==> src/rtl/ext_out_uart_tx_if.sv <==
// rtl/ext_out_uart_tx_if.sv - ext_out capture input and UART/status outputs of ext_out_uart_tx
interface ext_out_uart_tx_if #(
   parameter int FIFO_DEPTH = 4
);
   localparam int CW = $clog2(FIFO_DEPTH) + 1;

   logic [7:0]    ext_out;
   logic          tx;
   logic          busy;
   logic          ovf;
   logic [CW-1:0] fifo_count;

   modport master (output ext_out, input tx, busy, ovf, fifo_count);
   modport slave  (input ext_out, output tx, busy, ovf, fifo_count);
endinterface

==> src/rtl/ext_out_uart_tx.sv <==
// rtl/ext_out_uart_tx.sv - change-detecting capture FIFO feeding an 8N1 UART transmitter
module ext_out_uart_tx #(
   parameter int CLKS_PER_BIT = 16,
   parameter int FIFO_DEPTH   = 4
) (
   input logic clk,
   input logic rst,
   ext_out_uart_tx_if.slave bus
);
   localparam int PW = $clog2(FIFO_DEPTH);
   localparam int CW = PW + 1;
   localparam int BW = (CLKS_PER_BIT > 1) ? $clog2(CLKS_PER_BIT) : 1;
   localparam logic [CW-1:0] DEPTH_C   = CW'(FIFO_DEPTH);
   localparam logic [BW-1:0] BAUD_LAST = BW'(CLKS_PER_BIT - 1);

   typedef enum logic [1:0] {IDLE, START, DATA, STOP} state_t;

   state_t        state_q, state_d;
   logic [BW-1:0] baud_q, baud_d;
   logic [2:0]    bit_q, bit_d;
   logic [7:0]    shift_q, shift_d;
   logic          tx_q, tx_d;

   logic [7:0]    last_val;
   logic [7:0]    mem [FIFO_DEPTH];
   logic [PW-1:0] wr_ptr, rd_ptr;
   logic [CW-1:0] count_q;
   logic          ovf_q;

   logic push_req, pop, push_ok;

   // ext_out has no strobe: any difference from the last seen value is a new byte
   assign push_req = (bus.ext_out != last_val);
   // the transmitter only takes a byte while idle, so a byte pushed into an empty FIFO waits one edge
   assign pop      = (state_q == IDLE) && (count_q != '0);
   // a full FIFO can still accept when the head leaves on the same edge
   assign push_ok  = push_req && ((count_q < DEPTH_C) || pop);

   assign bus.tx         = tx_q;
   assign bus.ovf        = ovf_q;
   assign bus.fifo_count = count_q;
   assign bus.busy       = (state_q != IDLE) || (count_q != '0);

   // capture register, FIFO pointers, occupancy and sticky overflow
   always_ff @(posedge clk or negedge rst) begin
      if (!rst) begin
         last_val <= 8'h00;
         wr_ptr   <= '0;
         rd_ptr   <= '0;
         count_q  <= '0;
         ovf_q    <= 1'b0;
      end else begin
         if (push_req) last_val <= bus.ext_out;
         if (push_req && !push_ok) ovf_q <= 1'b1;
         if (push_ok) wr_ptr <= wr_ptr + 1'b1;
         if (pop) rd_ptr <= rd_ptr + 1'b1;
         case ({push_ok, pop})
            2'b10:   count_q <= count_q + 1'b1;
            2'b01:   count_q <= count_q - 1'b1;
            default: count_q <= count_q;
         endcase
      end
   end

   // FIFO storage; contents are meaningless until written, so no reset
   always_ff @(posedge clk) begin
      if (push_ok) mem[wr_ptr] <= bus.ext_out;
   end

   // transmitter state register; tx is registered so the line never glitches
   always_ff @(posedge clk or negedge rst) begin
      if (!rst) begin
         state_q <= IDLE;
         baud_q  <= '0;
         bit_q   <= '0;
         shift_q <= '0;
         tx_q    <= 1'b1;
      end else begin
         state_q <= state_d;
         baud_q  <= baud_d;
         bit_q   <= bit_d;
         shift_q <= shift_d;
         tx_q    <= tx_d;
      end
   end

   // next-state logic; tx_d is the line level for the period that begins at the coming edge
   always_comb begin
      state_d = state_q;
      baud_d  = baud_q;
      bit_d   = bit_q;
      shift_d = shift_q;
      tx_d    = tx_q;
      case (state_q)
         IDLE: begin
            tx_d = 1'b1;
            if (pop) begin
               state_d = START;
               baud_d  = '0;
               bit_d   = '0;
               shift_d = mem[rd_ptr];
               tx_d    = 1'b0;
            end
         end
         START: begin
            if (baud_q == BAUD_LAST) begin
               state_d = DATA;
               baud_d  = '0;
               tx_d    = shift_q[0];
            end else begin
               baud_d = baud_q + 1'b1;
            end
         end
         DATA: begin
            if (baud_q == BAUD_LAST) begin
               baud_d = '0;
               if (bit_q == 3'd7) begin
                  state_d = STOP;
                  tx_d    = 1'b1;
               end else begin
                  bit_d   = bit_q + 1'b1;
                  shift_d = {1'b0, shift_q[7:1]};
                  tx_d    = shift_q[1];
               end
            end else begin
               baud_d = baud_q + 1'b1;
            end
         end
         STOP: begin
            if (baud_q == BAUD_LAST) begin
               state_d = IDLE;
               baud_d  = '0;
               tx_d    = 1'b1;
            end else begin
               baud_d = baud_q + 1'b1;
            end
         end
         default: begin
            state_d = IDLE;
            tx_d    = 1'b1;
         end
      endcase
   end
endmodule

==> src/flat_wrapper.sv <==
// flat-port wrapper written by rule: the top's interface ports become plain ports
module ext_out_uart_tx_flat 
#(
   parameter int CLKS_PER_BIT = 16,
   parameter int FIFO_DEPTH   = 4
)
  (clk, rst, bus_ext_out, bus_tx, bus_busy, bus_ovf, bus_fifo_count);
  ext_out_uart_tx_if #(.FIFO_DEPTH(FIFO_DEPTH)) bus_i ();
  input logic clk;
  input logic rst;
  input wire logic [$bits(bus_i.ext_out)-1:0] bus_ext_out;
  output wire logic [$bits(bus_i.tx)-1:0] bus_tx;
  output wire logic [$bits(bus_i.busy)-1:0] bus_busy;
  output wire logic [$bits(bus_i.ovf)-1:0] bus_ovf;
  output wire logic [$bits(bus_i.fifo_count)-1:0] bus_fifo_count;
  assign bus_i.ext_out = bus_ext_out;
  assign bus_tx = bus_i.tx;
  assign bus_busy = bus_i.busy;
  assign bus_ovf = bus_i.ovf;
  assign bus_fifo_count = bus_i.fifo_count;
  ext_out_uart_tx #(.CLKS_PER_BIT(CLKS_PER_BIT), .FIFO_DEPTH(FIFO_DEPTH)) u_core (.clk(clk), .rst(rst), .bus(bus_i));
endmodule
==> config.mk <==
export PLATFORM = ihp-sg13g2
export DESIGN_NAME = ext_out_uart_tx_flat
export DESIGN_NICKNAME = d
export VERILOG_FILES = /design/src/rtl/ext_out_uart_tx_if.sv /design/src/rtl/ext_out_uart_tx.sv /design/src/flat_wrapper.sv
export SDC_FILE = /design/constraint.sdc
export NUM_CORES = 1
export LEC_CHECK = 0
export ABC_CLOCK_PERIOD_IN_PS = 1900
export BUFFER_PORTS_ARGS = -buffer_cell sg13g2_buf_4
export CAP_MARGIN = 20
export CORE_MARGIN = 24
export CORE_UTILIZATION = 41
export DETAILED_ROUTE_END_ITERATION = 7
export PLACE_DENSITY = 0.7
export SLEW_MARGIN = 20
export SYNTH_ARGS = -nofsm -noshare
export SYNTH_HDL_FRONTEND = slang
export SYNTH_SLANG_ARGS = --single-unit
export TNS_END_PERCENT = 1
==> constraint.sdc <==
create_clock -name clk -period 1.9 [get_ports clk]
set_clock_uncertainty 0.2 [all_clocks]
set_input_delay 0.095 -clock clk [delete_from_list [all_inputs] [get_ports clk]]
set_output_delay 0.095 -clock clk [all_outputs]
set_load 0.01 [all_outputs]
-- Yosys cells after proc, flatten, opt, wreduce, memory -nomap -nowiden
Memories as Yosys holds them, arrays and structs flattened.
Cells that the tools add are included.
- $add $sub $neg: 6
- $mul: 0
- divide/modulo/power cells: 0
- $lt $le $gt $ge: 1
- equal/unequal tests: 14
- shift-type cells: 0
- multiplexer cells: 26
- bitwise logic cells: 0
- reduce and logical (&&, ||, !) cells: 15
- operators with widths (operator ; number):
    two-way mux 8 bit ; 3
    one-hot mux 8 bit (2 select lines) ; 1
    one-hot mux 3 bit (2 select lines) ; 2
    two-way mux 2 bit ; 5
    != test 2 x 1 -> 1 bit (second input constant) ; 5
    two-way mux 3 bit ; 3
    two-way mux 4 bit ; 2
    != test 8 bit ; 1
    one-hot mux 2 bit (4 select lines) ; 1
    one-hot mux 4 bit (2 select lines) ; 1
    two-way mux 1 bit ; 7
    adder 3 x 1 -> 3 bit (second input constant) ; 2
    == test 2 bit (second input constant) ; 3
    nonzero test 2 bit ; 3
    AND reduction 5 bit ; 1
    adder 2 x 1 -> 2 bit (second input constant) ; 2
    adder 4 x 1 -> 4 bit (second input constant) ; 1
    == test 2 x 1 -> 1 bit (second input constant) ; 2
    == test 4 bit (second input constant) ; 1
    one-hot mux 1 bit (4 select lines) ; 1
    AND reduction 4 bit ; 1
    == test 3 bit (second input constant) ; 1
    logical AND 1 bit ; 3
    < comparator 3 bit (second input constant) ; 1
    other kinds (8) ; 9
- bits in registers: 34
- latch bits: 0
- RAM bits: 32
- ROM bits: 0
- bits of input ports: 10
- output and inout bits: 6
- word-level logic and storage cells: 73
- memories kept: 1
- memory list (memory ; words ; bits a word ; rd ports ; clocked after memory_dff ; wr ports ; RTL line ; text):
    u_core.mem ; 4 ; 8 ; 1 ; 0 ; 1 ; ext_out_uart_tx.sv:25 ; logic [7:0] mem [FIFO_DEPTH];

-- Longest topological paths before layout
Gate-level depths: netlist (run 1).
- word-level depth: 6
- mapped depth: 7
- gate-level depth less buffers: 5

-- Worst setup path after synthesis (run 1)
OpenSTA, ideal clock, no wires.
- path kind: register to register
- from: register u_core.last_val[4]
- to: memory u_core.mem[3][0]
- setup time: 0.123 ns
- arrival time: 1.036 ns
- setup slack: 0.541 ns
- stages on the path, launching flop included: 7
- cell sequence: dfrbpq_1 > xor2_1 > nor4_2 > nand2_2 > nand4_1 > buf_8 > mux2_2
- longest elaborated chain between the ends: 4
- ends and longest elaborated chain (item ; RTL line ; text):
    start, declared ; ext_out_uart_tx.sv:24 ; logic [7:0] last_val;
    start signal, assigned ; ext_out_uart_tx.sv:53 ; if (push_req) last_val <= bus.ext_out;
    != test 8 bit ; ext_out_uart_tx.sv:33 ; assign push_req = (bus.ext_out != last_val);
    logical AND 1 bit ; ext_out_uart_tx.sv:37 ; assign push_ok = push_req && ((count_q < DEPTH_C) || pop);
    two-way mux 1 bit ; ext_out_uart_tx.sv:67 ; if (push_ok) mem[wr_ptr] <= bus.ext_out;
    two-way mux 1 bit (not written as such) ; ext_out_uart_tx.sv:67 ;
    end, declared ; ext_out_uart_tx.sv:25 ;
No other way between the ends.

-- Worst setup path in the final report (run 1)
- from: input port bus_ext_out[4]
- to: memory u_core.mem[0][7]
- longest elaborated chain between the ends: 4
- ends and longest elaborated chain (item ; RTL line ; text):
    start, declared ; flat_wrapper.sv:11 ; input wire logic [$bits(bus_i.ext_out)-1:0] bus_ext_out;
    != test 8 bit ; ext_out_uart_tx.sv:33 ;
    logical AND 1 bit ; ext_out_uart_tx.sv:37 ;
    two-way mux 1 bit ; ext_out_uart_tx.sv:67 ;
    two-way mux 1 bit (not written as such) ; ext_out_uart_tx.sv:67 ;
No other way between the ends.

==> impl_metrics.json, run 1 <==
{
  "run_status": "complete, but fails checks",
  "failed_checks": "fanout limit",
  "deepest_level_of_the_cts_h_tree": 4,
  "combPwrFrac_pct": 5.4,
  "critical_path_class": "primary input to flop",
  "layout_setup_ws_ns": 0.110,
  "timing.final.crit_period_ns": 1.79,
  "worst_hold_path_type": "primary input to flop",
  "static-leakage-power_nw": 463,
  "ys_types": 32,
  "dpl_worst_slack_ns": 0.151,
  "headroom_to_the_max_slew_limit_pct": 68.9,
  "dp.final_hpwl_um": 5830,
  "die_h_um": 165,
  "routabilityCongestion": 0.458,
  "grt_overflow_total": 0,
  "critical_path_required_ns": 1.91,
  "synthFlopType": "sg13g2_dfrbpq_1",
  "mappedNetlistArea_sq_um": 5600,
  "taps": 0,
  "critPathSlowestCell": "sg13g2_nand4_1",
  "seq_area_frac_synth_pct": 57.7,
  "finish.net_count": 322,
  "row_count": 30,
  "cts.sinks": 66,
  "grt_usage_pct": 4.47,
  "final_layout_size_suffix_gt1_share_pct": 21.9,
  "r2r_cells": 5,
  "ctsRootBufferMaster": "sg13g2_buf_4",
  "cts_tree": "built",
  "global_route_wire_length_before_repair_um": 13200,
  "cts_post_setup_buffers_inserted": 0,
  "pwr-share-seq_pct": 62.5,
  "remaining_drc_errors": 0,
  "first_global_vias": 2004,
  "clock_power_share_pct": 32.1,
  "finalWirelength_um": 8020,
  "synth.top_cells.by_area": "sg13g2_dfrbpq_1, sg13g2_mux2_2, sg13g2_mux4_1, sg13g2_o21ai_1, sg13g2_a221oi_1",
  "placement.io_buffers": 15,
  "critical_path.cell_chain": "dlygate4sd3_1 > buf_4 > xor2_1 > nor4_2 > nand2_2 > nand4_1 > mux2_2",
  "drt-pass1-iter-count": 4,
  "clk-insertion-delay-late_ns": 0.33,
  "synth_area_per_cell_sq_um": 22.9,
  "synth_commonest_cells": "sg13g2_dfrbpq_1, sg13g2_mux2_2, sg13g2_inv_1",
  "drt_iter0_drc": 127,
  "setup-violations-final": 0,
  "r2r_slack_ns": 0.15,
  "power.switching_mw": 0.520,
  "r2r_end": "u_core.mem[0][7]$_DFFE_PP_",
  "synth.top_cell.area_share_pct": 57.7,
  "arrival_ns": 1.80,
  "fin_setup_tns_ns": 0,
  "power.switching_fraction_pct": 15.8,
  "wl_per_cell_um": 24.7,
  "drtAntennaViolNets": 0,
  "synth.most_common_cell": "sg13g2_dfrbpq_1",
  "worst_setup_path_start_kind": "primary input",
  "grt_start_max_net_pins": 17,
  "layout-area-overhead-vs-synth_pct": 16.6,
  "drt-vias-per-instance": 5.93,
  "critical_path.max_stage_delay_ns": 0.66,
  "syn-instance-count": 245,
  "maxSlewViolCount": 0,
  "synth_largest_area_cell": "sg13g2_dfrbpq_1",
  "max_freq_mhz": 559,
  "die-area_sq_um": 27200,
  "cts.reportedPaths.clkPinSlew_ns": 0.03,
  "effective_utilization_at_floorplan_pct": 42.3,
  "coreArea_sq_um": 13200,
  "timing_hold_violations_final": 0,
  "crit_fanout": 8,
  "dr_total_vias": 1922,
  "clock_path_buffers": 2,
  "cts-buffers-inserted": 17,
  "tightest_slew_ns": 0.781,
  "max_cap_viol_count": 0,
  "critPathCapture": "u_core.mem[0][7]$_DFFE_PP_",
  "n_antenna_cell": 0,
  "startpoint": "bus_ext_out[4]",
  "worst_case_vdd_ir_drop_mv": 2.97,
  "drv_fanout": 1,
  "regToRegStartpoint": "u_core.last_val[4]$_DFFE_PN0P_",
  "die_w_um": 165,
  "pin_count": 16,
  "synthesis.yosys.warnings": 1,
  "worst_setup_path_end_kind": "flop",
  "rsz_0062_raised_after_global_routing": "no",
  "internal_mw": 2.77,
  "cellPowerDensity_nw_per_um2": 504,
  "utilization_pct": 49.4,
  "final.period_utilization_pct": 94.2,
  "flops_latches_synth": 66,
  "grt_antenna_before_repair": 0
}
cell type report:
class,count,area [sq um]
Inverter,17,92.5
Fill cell,729,6700
Clock buffer,17,392
Timing Repair Buffer,36,455
Sequential cell,66,3230
Clock inverter,14,76.2
Tie cell,32,232
Multi-Input combinational cell,142,2050
power groups by stage:
stage               Sequential, mW  Clock, mW  Combinational [mW]
floorplan                     2.06          0               0.108
global placement              2.07          0               0.163
detailed placement            2.07          0               0.168
CTS                           2.06       1.07               0.180
global route                  2.07       1.14               0.197
finish                        2.06       1.05               0.178
placed cells by master, fill, tap and decap left out, types with 2 or more instances in the layout:
cell type	netlist	final
sg13g2_xnor2_1	7	7
sg13g2_xor2_1	8	8
sg13g2_nor2_1	11	11
sg13g2_a21oi_1	7	7
sg13g2_inv_1	17	31
sg13g2_dfrbpq_1	66	66
sg13g2_buf_2	1	2
sg13g2_or2_1	2	2
sg13g2_nor3_1	2	2
sg13g2_nand2_1	8	8
sg13g2_tiehi	1	32
sg13g2_nor4_2	2	2
sg13g2_a22oi_1	3	3
sg13g2_and2_1	3	3
sg13g2_a21o_1	2	2
sg13g2_nand3_1	6	6
sg13g2_a221oi_1	8	8
sg13g2_mux2_2	33	33
sg13g2_buf_4	1	16
sg13g2_dlygate4sd3_1	0	9
sg13g2_o21ai_1	13	13
sg13g2_nor2b_1	3	3
sg13g2_nand4_1	7	7
sg13g2_buf_1	12	10
sg13g2_nand2b_1	3	3
sg13g2_buf_8	4	16
sg13g2_nand2_2	2	2
sg13g2_mux4_1	8	8
cell families after synthesis:
kind of cell / synth area share, %
muxes: 17.5
xor gates and xnor gates: 3.89
AOI/OAI and AO/OA: 6.35
other: 0.130
and+or+nand+nor: 8.78
DFF: 57.7
buffers and inverters: 5.57
metrics by stage:
stage / instances / power, mW / area [sq um] / hold WS [ns]
global route: 324 / 3.40 / 6530 / 0.0219
detailed placement: 284 / 2.24 / 5910 / 0.00974
CTS: 324 / 3.31 / 6530 / 0.0335
finish: 324 / 3.29 / 6530 / 0.0487
global placement: 284 / 2.23 / 5910 / 0.00686
floorplan: 276 / 2.17 / 5820 / -0.0221
worst min-delay path by stage:
stage,cells past startpoint,end,from,slack (ns)
finish,2,u_core.last_val[0]$_DFFE_PN0P_,bus_ext_out[0],0.05
floorplan,1,u_core.last_val[0]$_DFFE_PN0P_,bus_ext_out[0],-0.02
CTS,2,u_core.last_val[0]$_DFFE_PN0P_,bus_ext_out[0],0.03
detailed placement,1,u_core.last_val[0]$_DFFE_PN0P_,bus_ext_out[0],0.01
global placement,1,u_core.last_val[0]$_DFFE_PN0P_,bus_ext_out[0],0.007
global route,2,u_core.last_val[0]$_DFFE_PN0P_,bus_ext_out[0],0.02
sequential cells by signal, summed over array words and instances, names as in the netlist:
signal,flops
u_core.mem,32
u_core.last_val,8
u_core.shift_q,8
u_core.baud_q,4
u_core.bit_q,3
u_core.bus.fifo_count,3
u_core.rd_ptr,2
u_core.state_q,2
u_core.wr_ptr,2
u_core.bus.ovf,1
u_core.bus.tx,1
critical path: cells and delay by family:
| kind | cells | cell delay (ns) |
|---|---|---|
| mux | 1 | 0.30 |
| buf+inv | 2 | 0.45 |
| simple gates | 3 | 0.82 |
| xor+xnor | 1 | 0.12 |
metal layers:
metal	wire, um	GRT usage, %
Metal2	4370	11.5
Metal3	3500	6.90
Metal4	145	0
Metal5	0	0
repair_timing:
action | 4_1_cts | 5_1_grt
hold endpoints to repair | 50 | 0
hold buffers | 9 | 0
gates resized for setup | 0 | 0
(Power assumes the default switching activity.)
==> inputs of run 2 (changes only) <==
- ABC_AREA: unset -> 1
==> run 2 against run 1 <==
Compared with the run above: final cell count is 42% higher; first-iteration DRC count shrank 0.79%; sequential share of layout area down 2.4 points; sequential power decreased by 4%; the flow still finishes with violations (fanout limit); cell area grew 5.2%; fmax up 21%; hold slack worse by 0.0019 ns; via count is 29% higher; synthesized area up 5.1%; die area grew 3.6%; clock power barely moved; register-to-register slack better by 0.27 ns; critical endpoint is now u_core.bit_q[1]$_DFFE_PN0P_.
==> impl_metrics.json, run 2 <==
{
  "synthSimpleGateAreaFrac_pct": 21.6,
  "flops_latches_synth": 66,
  "placement.io_buffers": 15,
  "finish.net_count": 457,
  "die_w_um": 168,
  "ys_types": 27,
  "clock_path_buffers": 2,
  "layout-area-overhead-vs-synth_pct": 16.7,
  "deepest_level_of_the_cts_h_tree": 4,
  "grt_usage_pct": 4.77,
  "max_freq_mhz": 674,
  "synth_largest_area_cell": "sg13g2_dfrbpq_1",
  "clk-insertion-delay-late_ns": 0.33,
  "reg_top3": "u_core.mem x32, u_core.last_val x8, u_core.shift_q x8",
  "synth.most_common_cell": "sg13g2_nand2_1",
  "routed_length_on_metal3_um": 3960,
  "die_h_um": 168,
  "worstSetupPathDepth": 8,
  "largest_register_ff_count": 32,
  "routabilityCongestion": 0.465,
  "wl_per_cell_um": 19.7,
  "maxSlewViolCount": 0,
  "fin_setup_tns_ns": 0,
  "cts_tree": "built",
  "critical_path_buf_inv_count": 3,
  "worst_setup_path_start_kind": "flop",
  "metal2Wirelength_um": 4940,
  "drv_fanout": 1,
  "finalWirelength_um": 9030,
  "pin_count": 16,
  "grt_overflow_total": 0,
  "critical_path_class": "flop to flop",
  "critical_path.max_stage_delay_ns": 0.27,
  "cellPowerDensity_nw_per_um2": 467,
  "static-leakage-power_nw": 482,
  "drt-vias-per-instance": 5.41,
  "p_total_mw": 3.20,
  "synth.top_cells.by_area": "sg13g2_dfrbpq_1, sg13g2_nand2_1, sg13g2_o21ai_1, sg13g2_nand3_1, sg13g2_inv_1",
  "critical_path_required_ns": 1.92,
  "worst_case_vdd_ir_drop_mv": 7.75,
  "taps": 0,
  "global_route_wire_length_before_repair_um": 15200,
  "tightest_slew_ns": 0.313,
  "mappedNetlistArea_sq_um": 5880,
  "headroom_to_the_max_slew_limit_pct": 87.5,
  "dp.final_hpwl_um": 6780,
  "run_status": "complete, but fails checks",
  "remaining_drc_errors": 0,
  "ctsRootBufferMaster": "sg13g2_buf_4",
  "grt_antenna_before_repair": 0,
  "row_count": 31,
  "synthesis.yosys.warnings": 1,
  "compound_gate_fraction_of_synth_area_pct": 11.4,
  "final.period_utilization_pct": 78.1,
  "seq_area_frac_synth_pct": 55.0,
  "crit_fanout": 7,
  "synth_area_per_cell_sq_um": 15.8,
  "layout.cells.most_common": "sg13g2_nand2_1",
  "cts_post_setup_buffers_inserted": 0,
  "syn-instance-count": 372,
  "synthFlopType": "sg13g2_dfrbpq_1",
  "biggest_register": "u_core.mem",
  "hold_path_depth": 2,
  "first_global_vias": 2563,
  "route.top_layer_used": "Metal4",
  "setup-violations-final": 0,
  "max_cap_viol_count": 0,
  "n_antenna_cell": 0,
  "arrival_ns": 1.51,
  "grt_start_max_net_pins": 17,
  "drtAntennaViolNets": 0,
  "cts.sinks": 66,
  "synthXorXnorAreaFrac_pct": 3.45,
  "cts-buffers-inserted": 17,
  "coreArea_sq_um": 14000,
  "critical_path.cell_chain": "nand2_2 > inv_2 > nand2_2 > o21ai_1 > buf_1 > inv_2 > a21oi_1 > nor2_1",
  "timing.final.crit_period_ns": 1.48,
  "drt_iter0_drc": 126,
  "cp_top_family": "buffers and inverters",
  "die-area_sq_um": 28200,
  "rsz_0062_raised_after_global_routing": "no",
  "worst_setup_path_end_kind": "flop",
  "worst_hold_path_type": "primary input to flop",
  "final_layout_size_suffix_gt1_share_pct": 13.1,
  "timing_hold_violations_final": 0,
  "synth.mux.area_fraction_pct": 0,
  "critPathSlowestCell": "sg13g2_o21ai_1",
  "drt-pass1-iter-count": 4,
  "synth_commonest_cells": "sg13g2_nand2_1, sg13g2_dfrbpq_1, sg13g2_o21ai_1",
  "cts.reportedPaths.clkPinSlew_ns": 0.03,
  "r2r_cells": 8,
  "failed_checks": "fanout limit",
  "metal4WireLength_um": 123,
  "effective_utilization_at_floorplan_pct": 42.0,
  "dominant_combinational_cell_family_by_area_after_synthesis": "simple AND/OR/NAND/NOR gates",
  "synth.top_cell.area_share_pct": 55.0,
  "layout_common_cells": "sg13g2_nand2_1, sg13g2_dfrbpq_1, sg13g2_inv_1, sg13g2_o21ai_1, sg13g2_tiehi",
  "dr_total_vias": 2483
}
-- run 2: worst paths after layout --
check / start / endpoint / slack (ns)
worst max-delay path: u_core.state_q[1]$_DFFE_PN0P_ / u_core.bit_q[1]$_DFFE_PN0P_ / 0.42
worst min-delay path: bus_ext_out[7] / u_core.last_val[7]$_DFFE_PN0P_ / 0.05
worst max register to register: u_core.state_q[1]$_DFFE_PN0P_ / u_core.bit_q[1]$_DFFE_PN0P_ / 0.42
worst min register to register: u_core.bus.ovf$_DFFE_PN0P_ / u_core.bus.ovf$_DFFE_PN0P_ / 0.09
max in group asynchronous: rst / u_core.bus.fifo_count[1]$_DFFE_PN0P_ / 1.06
min in group asynchronous: rst / u_core.bus.tx$_DFFE_PN1P_ / 0.14
-- run 2: logic make-up after synthesis --
kind of cell / count (synthesis)
and+or+nand+nor: 154
AOI/OAI and AO/OA: 70
buffers and inverters: 67
DFF: 66
xor gates and xnor gates: 14
other: 1
-- run 2: worst reg2reg max path: stages, from the launching register on --
cell and delay, ns:
sg13g2_dfrbpq_1 0.23, sg13g2_nand2_2 0.13, sg13g2_inv_2 0.09, sg13g2_nand2_2 0.07, sg13g2_o21ai_1 0.27, sg13g2_buf_1 0.20
sg13g2_inv_2 0.07, sg13g2_a21oi_1 0.07, sg13g2_nor2_1 0.04
-- run 2: routing by layer --
layer	up-vias	global-route usage [%]
Metal5	-	0
Metal4	0	0
Metal3	25	7.27
Metal2	1089	12.4
Metal1	1369	-
-- run 2: cell type report --
cell class	instances	area (sq um)
timing repair buffer	46	526
fill	817	7140
tie	32	232
multi-input combinational	238	2140
sequential	66	3230
inverter	46	263
clock buffer	17	392
clock inverter	14	76.2
-- run 2: timing repair --
action / 4_1_cts / 5_1_grt
endpoints found under the hold margin: 43 / 0
hold buffers: 9 / 0
resized for setup: 0 / 0
-- run 2: metrics by stage --
stage / hold slack (ns) / area, sq um / setup slack, ns / cells / utilization [%]
floorplan: -0.0221 / 6110 / 0.771 / 403 / -
global placement: 0.00739 / 6250 / 0.484 / 419 / 44.6
detailed placement: 0.00842 / 6250 / 0.407 / 419 / 44.6
CTS: 0.0329 / 6870 / 0.416 / 459 / 49.0
global route: 0.0208 / 6870 / 0.293 / 459 / 49.0
finish: 0.0468 / 6870 / 0.415 / 459 / 49.0
-- run 2: power by group --
part / total (mW) / switching, mW / internal, mW
logic: 0.175 / 0.0963 / 0.0786
registers: 1.97 / 0.0349 / 1.93
clock network: 1.06 / 0.404 / 0.656
==> inputs of run 3 (changes only) <==
- ABC_CLOCK_PERIOD_IN_PS: 1900 -> 1350
- PLACE_DENSITY: 0.7 -> 0.72
- clock period: 1.9 -> 1.35 ns (I/O delays scaled with it)
==> run 3 against run 2 <==
Compared with the run above: the run ends with hold timing, fanout limit unresolved; die area unchanged; global-route usage increased by 0.20 points; worst setup slack got worse by 0.38 ns; clock-buffer cell count unchanged; first-iteration DRC count increased by 37%; final cell count increased by 2.4%; clock power increased by 42%; non-clock buffer count increased by 11; fmax increased by 13%; via count increased by 5.7%; critical path type unchanged; sequential power increased by 41%; largest cell class unchanged.
==> impl_metrics.json, run 3 (same netlist as run 2, synthesis figures left out) <==
{
  "largest_register_ff_count": 32,
  "clk-insertion-delay-late_ns": 0.33,
  "area_of_the_multi_input_gates_sq_um": 2150,
  "pwr-share-seq_pct": 61.0,
  "layout.cells.most_common": "sg13g2_nand2_1",
  "tightest_slew_ns": 0.215,
  "taps": 0,
  "rsz_0062_raised_after_global_routing": "yes",
  "first_global_vias": 2595,
  "cellPowerDensity_nw_per_um2": 647,
  "drt-pass1-iter-count": 4,
  "timing.final.crit_period_ns": 1.31,
  "cts_tree": "built",
  "filler_cell_count": 810,
  "worst_setup_path_end_kind": "flop",
  "ctsRootBufferMaster": "sg13g2_buf_4",
  "final_layout_size_suffix_gt1_share_pct": 16.0,
  "row_count": 31,
  "layout_common_cells": "sg13g2_nand2_1, sg13g2_dfrbpq_1, sg13g2_inv_1, sg13g2_o21ai_1, sg13g2_tiehi",
  "drt_iter0_drc": 172,
  "cts-buffers-inserted": 17,
  "headroom_to_the_max_slew_limit_pct": 91.4,
  "hold_path_depth": 7,
  "die-area_sq_um": 28200,
  "drtAntennaViolNets": 0,
  "finalHoldWorstSlack_ns": -0.00803,
  "reg_top3": "u_core.mem x32, u_core.last_val x8, u_core.shift_q x8",
  "p_total_mw": 4.54,
  "numPlacedInstances": 424,
  "max_cap_viol_count": 0,
  "hold_path_end": "u_core.bus.fifo_count[1]$_DFFE_PN0P_",
  "combPwrFrac_pct": 5.7,
  "drt-vias-per-instance": 5.58,
  "grt_antenna_before_repair": 0,
  "dp.final_hpwl_um": 7210,
  "r2r_end": "u_core.wr_ptr[1]$_DFFE_PN0P_",
  "critical_path_required_ns": 1.37,
  "fin_setup_tns_ns": 0,
  "maxSlewViolCount": 0,
  "timing_hold_violations_final": 1,
  "die_h_um": 168,
  "r2r_cells": 8,
  "failed_checks": "hold timing, fanout limit",
  "clock_power_share_pct": 33.2,
  "post_route_design_area_sq_um": 7030,
  "regToRegStartpoint": "u_core.last_val[2]$_DFFE_PN0P_",
  "worst_hold_path_type": "primary input to flop",
  "arrival_ns": 1.33,
  "global_route_wire_length_before_repair_um": 15800,
  "deepest_level_of_the_cts_h_tree": 4,
  "dpl_cell_area_sq_um": 6300,
  "dr_total_vias": 2624,
  "final.period_utilization_pct": 97.4,
  "crit_fanout": 6,
  "max_freq_mhz": 761,
  "finish.net_count": 468,
  "dpl_worst_slack_ns": -0.0618,
  "critical_path_class": "flop to flop",
  "clock_path_buffers": 2,
  "worst_setup_path_start_kind": "flop",
  "biggest_register": "u_core.mem",
  "routabilityCongestion": 0.466,
  "drv_fanout": 1,
  "finalWirelength_um": 9880,
  "worst_case_vdd_ir_drop_mv": 6.40,
  "wl_per_cell_um": 21.0,
  "grt_start_max_net_pins": 17,
  "final-seq-area_sq_um": 3240,
  "placement.io_buffers": 15,
  "cts.sinks": 66,
  "grt_overflow_total": 0,
  "cts.reportedPaths.clkPinSlew_ns": 0.03,
  "remaining_drc_errors": 0,
  "power.switching_mw": 0.779,
  "power.switching_fraction_pct": 17.1,
  "setup-violations-final": 0,
  "pin_count": 16,
  "coreArea_sq_um": 14000,
  "grt_usage_pct": 4.97,
  "layout.cells.non_filler": 470,
  "n_antenna_cell": 0,
  "die_w_um": 168,
  "layout_setup_ws_ns": 0.0357,
  "static-leakage-power_nw": 475,
  "layout-area-overhead-vs-synth_pct": 19.4,
  "r2r_slack_ns": 0.04,
  "effective_utilization_at_floorplan_pct": 42.0,
  "internal_mw": 3.76,
  "run_status": "complete, but fails checks",
  "min_from": "bus_ext_out[7]"
}
[run 3: changes by cell type in the layout (fill, tap and decap cells not counted), moves of 3 or more]
| cell | delta |
|---|---|
| sg13g2_buf_2 | +5 |
| sg13g2_buf_4 | +4 |
| sg13g2_dfrbpq_1 | -3 |
| sg13g2_dfrbpq_2 | +3 |
| sg13g2_dlygate4sd3_1 | +3 |
[run 3: worst max path at each step]
stage	start	end	cells after the start
3_5_place_dp	u_core.last_val[1]$_DFFE_PN0P_	u_core.mem[3][3]$_DFFE_PP_	7
3_3_place_gp	u_core.state_q[0]$_DFFE_PN0P_	u_core.mem[3][7]$_DFFE_PP_	6
6_report	u_core.last_val[2]$_DFFE_PN0P_	u_core.wr_ptr[1]$_DFFE_PN0P_	8
5_1_grt	u_core.last_val[5]$_DFFE_PN0P_	u_core.mem[3][3]$_DFFE_PP_	9
4_1_cts	u_core.last_val[2]$_DFFE_PN0P_	u_core.mem[2][4]$_DFFE_PP_	7
2_1_floorplan	u_core.state_q[0]$_DFFE_PN0P_	u_core.shift_q[4]$_DFFE_PN0P_	9
[run 3: what timing repair did]
| item | CTS | global route |
|---|---|---|
| setup endpoints to repair | 18 | 32 |
| hold buffers | 9 | 3 |
| resized for setup | 1 | 9 |
| setup buffers | 2 | 1 |
| pin swaps | 0 | 5 |
| cloned | 0 | 0 |
| endpoints found under the hold margin | 76 | 9 |
[run 3: final cells by class]
cell class                      count  area share [%]
Timing Repair Buffer               57            9.56
Sequential cell                    66            46.1
Inverter                           46            3.77
Multi-Input combinational cell    238            30.6
Clock buffer                       17            5.58
Clock inverter                     14            1.08
Tie cell                           32            3.31
[run 3: metal layers]
metal   global-route usage [%]  up-vias  routed length [um]
Metal1                       -     1391                   -
Metal2                    12.9     1174                5310
Metal3                    7.58       55                4220
Metal4                       0        4                 335
Metal5                       0        -                  23
[run 3: worst max-delay path, stage by stage, from the launching register on]
cell and delay, ns:
sg13g2_dfrbpq_1 0.18, sg13g2_xnor2_1 0.10, sg13g2_nand2_1 0.08, sg13g2_nor2_2 0.14
sg13g2_nand2_2 0.13, sg13g2_nand2_2 0.08, sg13g2_nor2_2 0.09, sg13g2_buf_2 0.12
sg13g2_xor2_1 0.09
[run 3: metrics by stage]
stage	hold slack (ns)	util [%]
after detailed placement	-0.0196	45.0
final	-0.00803	50.2
after global placement	-0.0197	45.0
after floorplan	-0.0496	-
after global routing	0.00958	50.2
after CTS	-0.378	49.5
[run 3: power by group through the flow]
stage	logic, mW	clock network [mW]	registers [mW]
after global placement	0.230	0	2.79
after detailed placement	0.236	0	2.80
final	0.260	1.51	2.77
after CTS	0.253	1.54	2.77
after global routing	0.292	1.63	2.78
after floorplan	0.159	0	2.78
